$ cat src/rtl/alu_pkg.sv
// Shared ALU opcodes, datapath width and the multiplier state encoding.
package alu_pkg;
    localparam int WIDTH = 32;

    localparam logic [2:0] ALU_ADD = 3'b010;
    localparam logic [2:0] ALU_SUB = 3'b110;
    localparam logic [2:0] ALU_SLT = 3'b111;

    typedef logic [1:0] state_t;
    localparam state_t S_IDLE = 2'd0;
    localparam state_t S_BUSY = 2'd1;
    localparam state_t S_DONE = 2'd2;
endpackage

$ cat src/rtl/mult_seq_if.sv
// Start/result handshake of the sequential multiplier.
interface mult_seq_if #(parameter int WIDTH = 32);
    logic             StartValid;
    logic             StartReady;
    logic [WIDTH-1:0] OpA;
    logic [WIDTH-1:0] OpB;
    logic             ResultValid;
    logic             ResultAck;
    logic [WIDTH-1:0] Hi;
    logic [WIDTH-1:0] Lo;

    modport master (output StartValid, OpA, OpB, ResultAck,
                    input  StartReady, ResultValid, Hi, Lo);
    modport slave  (input  StartValid, OpA, OpB, ResultAck,
                    output StartReady, ResultValid, Hi, Lo);
endinterface

$ cat src/rtl/mult_seq.sv
// Shift-add 32x32->64 multiplier borrowing a shared ALU for its adds.
// Define MULT_SIGNED_EN to add the Signed input (signed operands via magnitudes).
module mult_seq
    import alu_pkg::*;
#(
    parameter int WIDTH = 32
) (
    input  logic             clk,
    input  logic             rst,
`ifdef MULT_SIGNED_EN
    input  logic             Signed,
`endif
    mult_seq_if.slave        bus,
    output logic             AluReq,
    input  logic             AluGnt,
    output logic [2:0]       AluCtl,
    output logic [WIDTH-1:0] AluDataA,
    output logic [WIDTH-1:0] AluDataB,
    output logic [4:0]       AluShamt,
    input  logic [WIDTH-1:0] AluDataOut
);
    state_t           state;
    logic [4:0]       cnt;
    logic [WIDTH-1:0] hi_q, lo_q, mcand;
    logic             accept, op_zero, last;
    logic [WIDTH-1:0] a_mag, b_mag, s;
    logic             c;
    logic [2*WIDTH-1:0] step, fin;
`ifdef MULT_SIGNED_EN
    logic             neg_q;
`endif

    assign accept  = bus.StartValid && (state == S_IDLE);
    assign op_zero = (bus.OpA == '0) || (bus.OpB == '0);
    assign last    = (cnt == 5'd31);

    assign bus.StartReady  = (state == S_IDLE);
    assign bus.ResultValid = (state == S_DONE);
    assign bus.Hi          = hi_q;
    assign bus.Lo          = lo_q;

    assign AluReq   = (state == S_BUSY);
    assign AluCtl   = AluReq ? ALU_ADD : 3'b000;
    assign AluDataA = AluReq ? hi_q : '0;
    assign AluDataB = AluReq ? mcand : '0;
    assign AluShamt = 5'd0;

    always_comb begin
        a_mag = bus.OpA;
        b_mag = bus.OpB;
`ifdef MULT_SIGNED_EN
        if (Signed && bus.OpA[WIDTH-1]) a_mag = -bus.OpA;
        if (Signed && bus.OpB[WIDTH-1]) b_mag = -bus.OpB;
`endif
        // The ALU sum wraps iff it comes out below the addend already in Hi.
        s    = lo_q[0] ? AluDataOut : hi_q;
        c    = lo_q[0] && (AluDataOut < hi_q);
        step = {c, s, lo_q[WIDTH-1:1]};
        fin  = step;
`ifdef MULT_SIGNED_EN
        if (neg_q) fin = -step;
`endif
    end

    always_ff @(posedge clk) begin
        if (rst) begin
            state <= S_IDLE;
            cnt   <= '0;
            hi_q  <= '0;
            lo_q  <= '0;
            mcand <= '0;
`ifdef MULT_SIGNED_EN
            neg_q <= 1'b0;
`endif
        end else begin
            case (state)
                S_IDLE: if (accept) begin
                    cnt   <= '0;
                    hi_q  <= '0;
                    mcand <= op_zero ? '0 : a_mag;
                    lo_q  <= op_zero ? '0 : b_mag;
                    state <= op_zero ? S_DONE : S_BUSY;
`ifdef MULT_SIGNED_EN
                    neg_q <= Signed && (bus.OpA[WIDTH-1] ^ bus.OpB[WIDTH-1]);
`endif
                end
                S_BUSY: if (AluGnt) begin
                    {hi_q, lo_q} <= last ? fin : step;
                    cnt          <= cnt + 5'd1;
                    if (last) state <= S_DONE;
                end
                S_DONE: if (bus.ResultAck) state <= S_IDLE;
                default: state <= S_IDLE;
            endcase
        end
    end
endmodule
$ cat src/flat_wrapper.sv
// flat-port wrapper written by rule: the top's interface ports become plain ports
module mult_seq_flat import alu_pkg::*;
#(
    parameter int WIDTH = 32
)
  (clk, rst, AluReq, AluGnt, AluCtl, AluDataA, AluDataB, AluShamt, AluDataOut, bus_StartValid, bus_OpA, bus_OpB, bus_ResultAck, bus_StartReady, bus_ResultValid, bus_Hi, bus_Lo);
  mult_seq_if #(.WIDTH(WIDTH)) bus_i ();
  input  logic clk;
  input  logic rst;
  output logic AluReq;
  input  logic AluGnt;
  output logic [2:0] AluCtl;
  output logic [WIDTH-1:0] AluDataA;
  output logic [WIDTH-1:0] AluDataB;
  output logic [4:0] AluShamt;
  input  logic [WIDTH-1:0] AluDataOut;
  input wire logic [$bits(bus_i.StartValid)-1:0] bus_StartValid;
  input wire logic [$bits(bus_i.OpA)-1:0] bus_OpA;
  input wire logic [$bits(bus_i.OpB)-1:0] bus_OpB;
  input wire logic [$bits(bus_i.ResultAck)-1:0] bus_ResultAck;
  output wire logic [$bits(bus_i.StartReady)-1:0] bus_StartReady;
  output wire logic [$bits(bus_i.ResultValid)-1:0] bus_ResultValid;
  output wire logic [$bits(bus_i.Hi)-1:0] bus_Hi;
  output wire logic [$bits(bus_i.Lo)-1:0] bus_Lo;
  assign bus_i.StartValid = bus_StartValid;
  assign bus_i.OpA = bus_OpA;
  assign bus_i.OpB = bus_OpB;
  assign bus_i.ResultAck = bus_ResultAck;
  assign bus_StartReady = bus_i.StartReady;
  assign bus_ResultValid = bus_i.ResultValid;
  assign bus_Hi = bus_i.Hi;
  assign bus_Lo = bus_i.Lo;
  mult_seq #(.WIDTH(WIDTH)) u_core (.clk(clk), .rst(rst), .bus(bus_i), .AluReq(AluReq), .AluGnt(AluGnt), .AluCtl(AluCtl), .AluDataA(AluDataA), .AluDataB(AluDataB), .AluShamt(AluShamt), .AluDataOut(AluDataOut));
endmodule
$ cat config.mk
export PLATFORM = ihp-sg13g2
export DESIGN_NAME = mult_seq_flat
export DESIGN_NICKNAME = d
export VERILOG_FILES = /design/src/rtl/alu_pkg.sv /design/src/rtl/mult_seq_if.sv /design/src/rtl/mult_seq.sv /design/src/flat_wrapper.sv
export SDC_FILE = /design/constraint.sdc
export NUM_CORES = 1
export LEC_CHECK = 0
export BUFFER_PORTS_ARGS = -buffer_cell sg13g2_buf_2
export CAP_MARGIN = 20
export CORE_MARGIN = 22
export CORE_UTILIZATION = 40
export DETAILED_ROUTE_END_ITERATION = 8
export PLACE_DENSITY = 0.66
export SETUP_SLACK_MARGIN = 0.3
export SYNTH_ARGS = -nofsm -noshare
export SYNTH_HDL_FRONTEND = slang
export SYNTH_SLANG_ARGS = --single-unit
$ cat constraint.sdc
create_clock -name clk -period 1.6 [get_ports clk]
set_clock_uncertainty 0.2 [all_clocks]
set_input_delay 0.08 -clock clk [delete_from_list [all_inputs] [get_ports clk]]
set_output_delay 0.08 -clock clk [all_outputs]
set_load 0.02 [all_outputs]
==> metrics.txt, run 1 <==
DRT iter0 DRCs 366; gr usage total 9.35%; PortBufs 232; RSZ-0062 raised after global routing true; Synth Flop Type dfrbpq_1; Min Clock Period, post-route around 1400 ps; largest net degree at the start of global routing 17; reg2reg path depth 7; final WL 33200 um; Setup TNS Final 0 ps; final hold vios 0; Ports 240; Clock Latency Late Sink around 300 ps; vias in the first global route 6895; final layout net count 1377; Synth area leader dfrbpq_1; row cnt 43; reg-to-reg startpoint u_core.state[1]; crit path launch u_core.state[1]; Avg WL per Cell 25.9 um; max_cap viols 0; Tcrit/Tclk final between 80% and 90%; crit path capture type flip-flop; Pwr per Cell Area 403 mW/mm^2; H-Tree Depth 4; synthesis-stage register bit count 103; die height around 210 um; area delta synth->final 71.4%; diode count 0; grt ovf 0; Placer Congestion roughly 0.61; initial antenna violation count 0; largest cells by area after synthesis dfrbpq_1, a21oi_1, o21ai_1, and2_1, nand2_1; Die Area 0.0444 sq mm; Slew @ Worst Pin 240 ps; WS Path Type reg2reg; DP Wirelength about 24000 um; Setup Viol. Count Final 0; crit path capture u_core.bus.Hi[31]; fin. max-slew vios 0; starting density of the core 41.1%; most frequent cell after synthesis dfrbpq_1; crit path launch type flip-flop; Reg clk slew, reported paths ~30 ps; DR pass1 iterations 4; Syn. warnings 1; Multi-input gate area about 0.0053 sq mm; sequential area share after synthesis a little under half; pre-CTS setup slack 44.0 ps; # clock sinks 103; Yosys cell types 33; TritonCTS clock tree done; drt via density 5.37; drt drc 0; clock root buffer buf_8; status finished with violations; worst hold path class in2reg; top post-synthesis cells by count dfrbpq_1, a21oi_1, nand2_1; antenna-violating nets left 0; Well Taps 0; Synth top area share 45.5%; Post-Syn Area ~0.011 sq mm; CP max FO 4; DR vias 6894; Fin Hold WS between 50 and 60 ps; layout cell share with drive strength beyond 1 30.3%; setup ws final about 210 ps; Die Span X around 210 um; static leakage slightly below 700 nW; first-pass GRT wire length between 40000 and 50000 um; Syn Inst Count 750; FF-to-FF End u_core.bus.Hi[31]; fill cell count 1240; total CTS buffers 17; Rel. slew slack 90.4%; R2R Setup Slk roughly 210 ps; Longest Clk Path Bufs 2; core area 0.0270 sq mm; Avg Synthesized Cell Area between 10 and 15 sq um; violated checks max-fanout violations; Max Freq slightly above 700 MHz; FF/Latch Area 0.00506 sq mm; pins over their fanout limit 1; VDD IR-drop max 9.54 mV; crit path DAT 1360 ps; critical path required time 1570 ps
[critical path, cell delays in order (launching register included)]
cell and delay (ps):
dfrbpq_2 200, buf_2 80, nor2_2 100, a221oi_1 150, nor4_2 150, and3_1 170, and4_1 140, a221oi_1 80
[report_power, final]
part           internal, mW  total, mW  switching (mW)
Combinational         0.941       1.64           0.696
Sequential             3.70       3.78          0.0802
Clock                  1.51       2.26           0.751
Total                  6.15       7.68            1.53
[cells by family (layout without fill, tap and decap cells)]
kind of cell	count (synthesis)	in the layout	synth area share, %
other	2	110	0.131
buffers and inverters	118	543	8.32
AOI/OAI and AO/OA	199	199	17.4
muxes	25	25	4.09
DFF	103	103	45.5
and+or+nand+nor	291	291	23.0
xor gates and xnor gates	12	12	1.57
[worst min-delay path by stage]
stage | start | end | slack [ps] | depth (start not counted)
floorplan | bus_OpB[0] | u_core.bus.Lo[0] | -10 | 2
global placement | bus_OpA[11] | u_core.mcand[11] | 60 | 3
detailed placement | bus_OpA[19] | u_core.mcand[19] | 60 | 3
CTS | rst | u_core.mcand[4] | 10 | 7
global route | rst | u_core.bus.Lo[15] | 70 | 6
finish | AluDataOut[31] | u_core.bus.Hi[31] | 50 | 7
[state kept, by name, indices dropped and copies added (netlist names)]
register / count
u_core.mcand: 32
u_core.state: 2
u_core.bus.Hi: 32
u_core.cnt: 5
u_core.bus.Lo: 32
[metrics by stage]
step / power [mW] / utilization, % / area (sq um) / instances
3_3_place_gp: 4.70 / 52.2 / 14100 / 1110
3_5_place_dp: 4.70 / 52.2 / 14100 / 1110
6_report: 7.68 / 70.5 / 19000 / 1283
4_1_cts: 7.28 / 63.8 / 17200 / 1257
2_1_floorplan: 4.34 / - / 11900 / 858
5_1_grt: 7.93 / 70.5 / 19000 / 1283
[final cells by class]
type,count,area share [%]
clock inverters,9,0.257
repair buffers,461,35.3
inverters,56,1.66
multi-input cells,527,28.0
tie cells,110,4.20
flip-flops and latches,103,26.6
clock buffers,17,3.94
[cells in the final DEF, fill, tap and decap left out, types with 31 or more instances in the layout]
cell / synthesis / layout
a22oi_1: 37 / 37
o21ai_1: 69 / 69
nand3_1: 31 / 31
nand2_1: 74 / 62
buf_1: 32 / 49
inv_1: 54 / 63
tiehi: 1 / 103
buf_8: 3 / 62
buf_2: 16 / 217
dfrbpq_1: 103 / 94
dlygate4sd3_1: 0 / 102
buf_16: 0 / 43
a21oi_1: 81 / 69
and2_1: 66 / 58
[what timing repair did]
| action | in CTS | in global routing |
|---|---|---|
| hold buffers | 102 | 0 |
| setup buffers | 19 | 26 |
| pin swaps | 8 | 62 |
| endpoints found under the hold margin | 100 | 0 |
| gates resized for setup | 75 | 167 |
| endpoints found under the setup margin | 161 | 160 |
[per-layer routing]
| layer | track usage [%] | routed length (um) | vias up |
|---|---|---|---|
| Metal5 | 0 | 0 | - |
| Metal4 | 0 | 773 | 0 |
| Metal3 | 14.9 | 14300 | 137 |
| Metal2 | 23.4 | 18100 | 3156 |
| Metal1 | - | - | 3601 |
(Power assumes the default switching activity.)
==> inputs of run 2 (changes only) <==
--- a/config.mk
+++ b/config.mk
@@ -10,7 +10,7 @@
 export CORE_MARGIN = 22
 export CORE_UTILIZATION = 40
 export DETAILED_ROUTE_END_ITERATION = 8
-export PLACE_DENSITY = 0.66
+export PLACE_DENSITY = 0.73
 export SETUP_SLACK_MARGIN = 0.3
 export SYNTH_ARGS = -nofsm -noshare
 export SYNTH_HDL_FRONTEND = slang
==> metrics.txt, run 2 (synthesis results as in run 1) <==
clock root buffer buf_8; # clock sinks 103 (unchanged); Clock Latency Late Sink 310 ps (about the same); fin util 72.3% (+1.8 points); fin. max-slew vios 0 (unchanged); most common cell after layout, fill and taps aside buf_2; crit path launch type flip-flop; starting density of the core 41.1% (unchanged); violated checks max-fanout violations; drt drc 0 (unchanged); pins over their fanout limit 1 (unchanged); switching share of total power 20.4% (+0.55 points); antenna-violating nets left 0 (unchanged); PortBufs 232 (unchanged); final hold vios 0 (unchanged); Tcrit/Tclk final 93.5% (+6.5 points); WS Path Type reg2reg; RSZ-0062 raised after global routing true; Logic pwr share 22.6% (+1.3 points); clock share of power 29.2% (-0.3 points); Pwr per Cell Area 402 mW/mm^2 (-0.31%); first-pass GRT wire length 51100 um (+7.7%); Fin Hold WS 79.9 ps (+28.4 ps); layout cell share with drive strength beyond 1 31.6% (+1.3 points); final WL 35700 um (+7.4%); final layout net count 1380 (+0.22%); critical path required time 1560 ps (about the same); total CTS buffers 17 (unchanged); internal cell power 6.24 mW (+1.5%); status finished with violations; crit path DAT 1460 ps (+100 ps); die height 211 um (unchanged); gr usage total 10.1% (+0.72 points); Min Clock Period, post-route 1500 ps (+105 ps); area delta synth->final 75.8%; Max Freq 668 MHz (-7.0%); Slew @ Worst Pin 270 ps (+30.7 ps); Placer Congestion 0.607 (+0.17%); crit path capture type flip-flop; Metal3 wire len 14600 um (+2.1%); largest net degree at the start of global routing 17 (unchanged); DR vias 7195 (+4.4%); VDD IR-drop max 8.11 mV (-15%); DR pass1 iterations 5 (+1); H-Tree Depth 4 (unchanged); dpl cells 1109 (-0.090%); grt ovf 0 (unchanged); DRT iter0 DRCs 482 (+32%); DP Wirelength 24700 um (+2.4%); TritonCTS clock tree done; worst hold path class reg2reg; vias in the first global route 7103 (+3.0%); non-filler cells in the finished layout 1286 (+0.23%); core area 0.0270 sq mm (unchanged); diode count 0 (unchanged); initial antenna violation count 0 (unchanged); Setup Viol. Count Final 0 (unchanged); CP max FO 3 (-1); Longest Clk Path Bufs 2 (unchanged); Final Power 7.85 mW (+2.3%); Die Span X 211 um (unchanged); static leakage 698 nW (+0.55%); NetSw 1.60 mW (+5.1%); Well Taps 0 (unchanged); Die Area 0.0444 sq mm (unchanged); fill cell count 1128 (-9.0%); Setup TNS Final 0 ps (unchanged); Reg clk slew, reported paths 30 ps (about the same); Rel. slew slack 89.2% (-1.2 points); row cnt 43 (unchanged); Sequential Power Share 48.1% (-1.1 points); Ports 240 (unchanged); Avg WL per Cell 27.8 um (+7.1%); most frequent cells in the layout buf_2, tiehi, dlygate4sd3_1; wire length on Metal2 19600 um (+8.0%); max_cap viols 0 (unchanged); drt via density 5.59 (+4.1%); wire length on Metal4 1470 um (+90%)
## run 2: final timing paths
path / depth (start not counted) / to / slack (ps) / start
max: 9 / u_core.bus.Hi[31] / 100 / u_core.state[1]
min: 2 / u_core.mcand[30] / 80 / u_core.mcand[30]
max reg2reg: 9 / u_core.bus.Hi[31] / 100 / u_core.state[1]
min reg2reg: 2 / u_core.mcand[30] / 80 / u_core.mcand[30]
## run 2: repair_timing
item                                    CTS  global route
endpoints found under the hold margin   103             0
endpoints found under the setup margin  162           168
setup buffers                            29            20
gates resized for setup                 143           130
hold buffers                            102             0
pin swaps                                24            73
## run 2: stage by stage
step	instance area, sq um	setup slack, ps
final	19500	104
after CTS	18100	193
after global placement	14200	107
after detailed placement	14200	72.9
after floorplan	11900	302
after global routing	19500	36.8
## run 2: cell type report
cell class	instances	area [sq um]	area share (%)
inverters	56	316	1.62
clock buffers	17	749	3.84
clock inverters	9	49.0	0.251
repair buffers	464	7160	36.7
flip-flops and latches	103	5060	25.9
tie cells	110	798	4.09
multi-input cells	527	5380	27.6
## run 2: power by group through the flow
| stage | clock network, mW | registers (mW) | logic (mW) |
|---|---|---|---|
| detailed placement | 0 | 3.81 | 0.939 |
| global route | 2.45 | 3.79 | 1.88 |
| global placement | 0 | 3.80 | 0.926 |
| floorplan | 0 | 3.83 | 0.507 |
| finish | 2.29 | 3.78 | 1.78 |
| CTS | 2.34 | 3.77 | 1.42 |
## run 2: worst max-delay path: stages (launching register included)
cell and delay [ps]:
dfrbpq_2 200, buf_1 80, nor2_2 40, buf_1 70, a221oi_1 250, nor4_2 120, buf_1 80, a21o_1 100
a21o_1 110, a221oi_1 90
## run 2: per-layer routing
layer / GRT usage, % / share of wire [%] / up-vias
Metal3: 14.7 / 41 / 238
Metal2: 26.8 / 55 / 3353
Metal5: 0 / 0 / -
Metal1: - / - / 3604
Metal4: 0.170 / 4.1 / 0
==> inputs of run 3 (changes only) <==
--- a/config.mk
+++ b/config.mk
@@ -5,7 +5,7 @@
 export SDC_FILE = /design/constraint.sdc
 export NUM_CORES = 1
 export LEC_CHECK = 0
-export BUFFER_PORTS_ARGS = -buffer_cell sg13g2_buf_2
+export BUFFER_PORTS_ARGS = -buffer_cell sg13g2_buf_4
 export CAP_MARGIN = 20
 export CORE_MARGIN = 22
 export CORE_UTILIZATION = 40
==> metrics.txt, run 3 (synthesis results as in run 1) <==
status finished with violations; violated checks max-fanout violations; layout cell share with drive strength beyond 1 29.6% (-2.1 points); crit path DAT 1420 ps (-40 ps); largest net degree at the start of global routing 17 (unchanged); crit path capture type flip-flop; WS Path Type reg2reg; Fin Hold WS 42.0 ps (-37.9 ps); drt via density 5.52 (-1.4%); crit path launch u_core.state[1]; final layout net count 1361 (-1.4%); Setup TNS Final 0 ps (unchanged); diode count 0 (unchanged); DP Area 0.0154 sq mm (+8.6%); total CTS buffers 17 (unchanged); pins over their fanout limit 1 (unchanged); Pwr per Cell Area 389 mW/mm^2 (-3.2%); Min Clock Period, post-route 1450 ps (-44.0 ps); DR pass1 iterations 4 (-1); DR vias 6992 (-2.8%); vias in the first global route 6917 (-2.6%); Avg WL per Cell 26.8 um (-3.3%); Tcrit/Tclk final 90.8% (-2.8 points); most frequent cells in the layout buf_4, tiehi, dlygate4sd3_1; Slew @ Worst Pin 290 ps (+19.9 ps); reg2reg path depth 10 (+1); worst hold path class in2reg; clock root buffer buf_8; Longest Clk Path Bufs 2 (unchanged); die height 211 um (unchanged); grt ovf 0 (unchanged); Multi-input gate area 0.00528 sq mm (-2.0%); CP max FO 5 (+2); drt drc 0 (unchanged); Die Area 0.0444 sq mm (unchanged); area delta synth->final 79.0%; final WL 34000 um (-4.8%); first-pass GRT wire length 49400 um (-3.5%); crit path launch type flip-flop; most common cell after layout, fill and taps aside buf_4; FF/Latch Area 0.00506 sq mm (unchanged); setup ws final 148 ps (+44.0 ps); worst hold start AluDataOut[31]; H-Tree Depth 4 (unchanged); critical path required time 1560 ps (about the same); Die Span X 211 um (unchanged); VDD IR-drop max 11.6 mV (+43%); row cnt 43 (unchanged); RSZ-0062 raised after global routing true; Ports 240 (unchanged); Well Taps 0 (unchanged); Metal3 wire len 14200 um (-3.1%); antenna-violating nets left 0 (unchanged); starting density of the core 41.1% (unchanged); final hold vios 0 (unchanged); DRT iter0 DRCs 432 (-10%); core area 0.0270 sq mm (unchanged); max_cap viols 0 (unchanged); fin util 73.6% (+1.3 points); pre-CTS setup slack 28.7 ps (-44.2 ps); PortBufs 232 (unchanged); hold depth 7 (+5); Clock Latency Late Sink 300 ps (about the same); Rel. slew slack 88.4% (-0.79 points); post-route cell area 0.0199 sq mm (+1.8%); initial antenna violation count 0 (unchanged); Placer Congestion 0.599 (-1.2%); Setup Viol. Count Final 0 (unchanged); Max Freq 689 MHz (+3.0%); Max Used Layer Metal4; reg-to-reg startpoint u_core.state[1]; fill cell count 1128 (unchanged); wire length on Metal4 855 um (-42%); TritonCTS clock tree done; gr usage total 9.73% (-0.34 points); DP Wirelength 24900 um (+0.99%); # clock sinks 103 (unchanged); static leakage 685 nW (-1.9%); fin. max-slew vios 0 (unchanged); Reg clk slew, reported paths 30 ps (about the same); wire length on Metal2 19000 um (-3.3%)
[run 3: where the power goes]
part / internal [mW] / switching (mW) / total (mW)
registers: 3.69 / 0.0854 / 3.78
clock network: 1.51 / 0.781 / 2.30
logic: 0.970 / 0.693 / 1.66
[run 3: through the flow]
step	total power [mW]	std cells
after floorplan	4.34	858
after global placement	4.85	1108
after detailed placement	4.86	1108
after CTS	7.51	1253
after global routing	7.98	1267
final	7.74	1267
[run 3: worst paths after layout]
check	end	slack, ps
setup / recovery	u_core.bus.Hi[31]	150
hold / removal	u_core.bus.Hi[31]	40
setup reg to reg	u_core.bus.Hi[31]	150
hold reg to reg	u_core.mcand[1]	80
[run 3: routing by layer]
metal	track usage, %	vias up
Metal5	0	-
Metal4	0.0798	0
Metal3	14.8	169
Metal2	25.2	3255
Metal1	-	3568
[run 3: timing repair]
action | 4_1_cts | 5_1_grt
endpoints found under the hold margin | 103 | 0
setup buffers | 19 | 14
pin swaps | 5 | 68
setup endpoints to repair | 161 | 161
hold buffers | 100 | 0
resized for setup | 108 | 110
[run 3: critical path: stages, from the launching register on]
cell and delay, ps:
dfrbpq_2 200, inv_4 30, nand2_2 40, inv_4 60, buf_8 80, a221oi_1 210, nor4_2 110, buf_1 90
a21o_1 110, a21o_1 110, a221oi_1 80
[run 3: final cells by class]
type	count	area share, %
timing repair buffer	445	38.4
tie	110	4.02
clock buffer	17	3.77
sequential	103	25.5
clock inverter	9	0.247
multi-input combinational	527	26.6
inverter	56	1.59
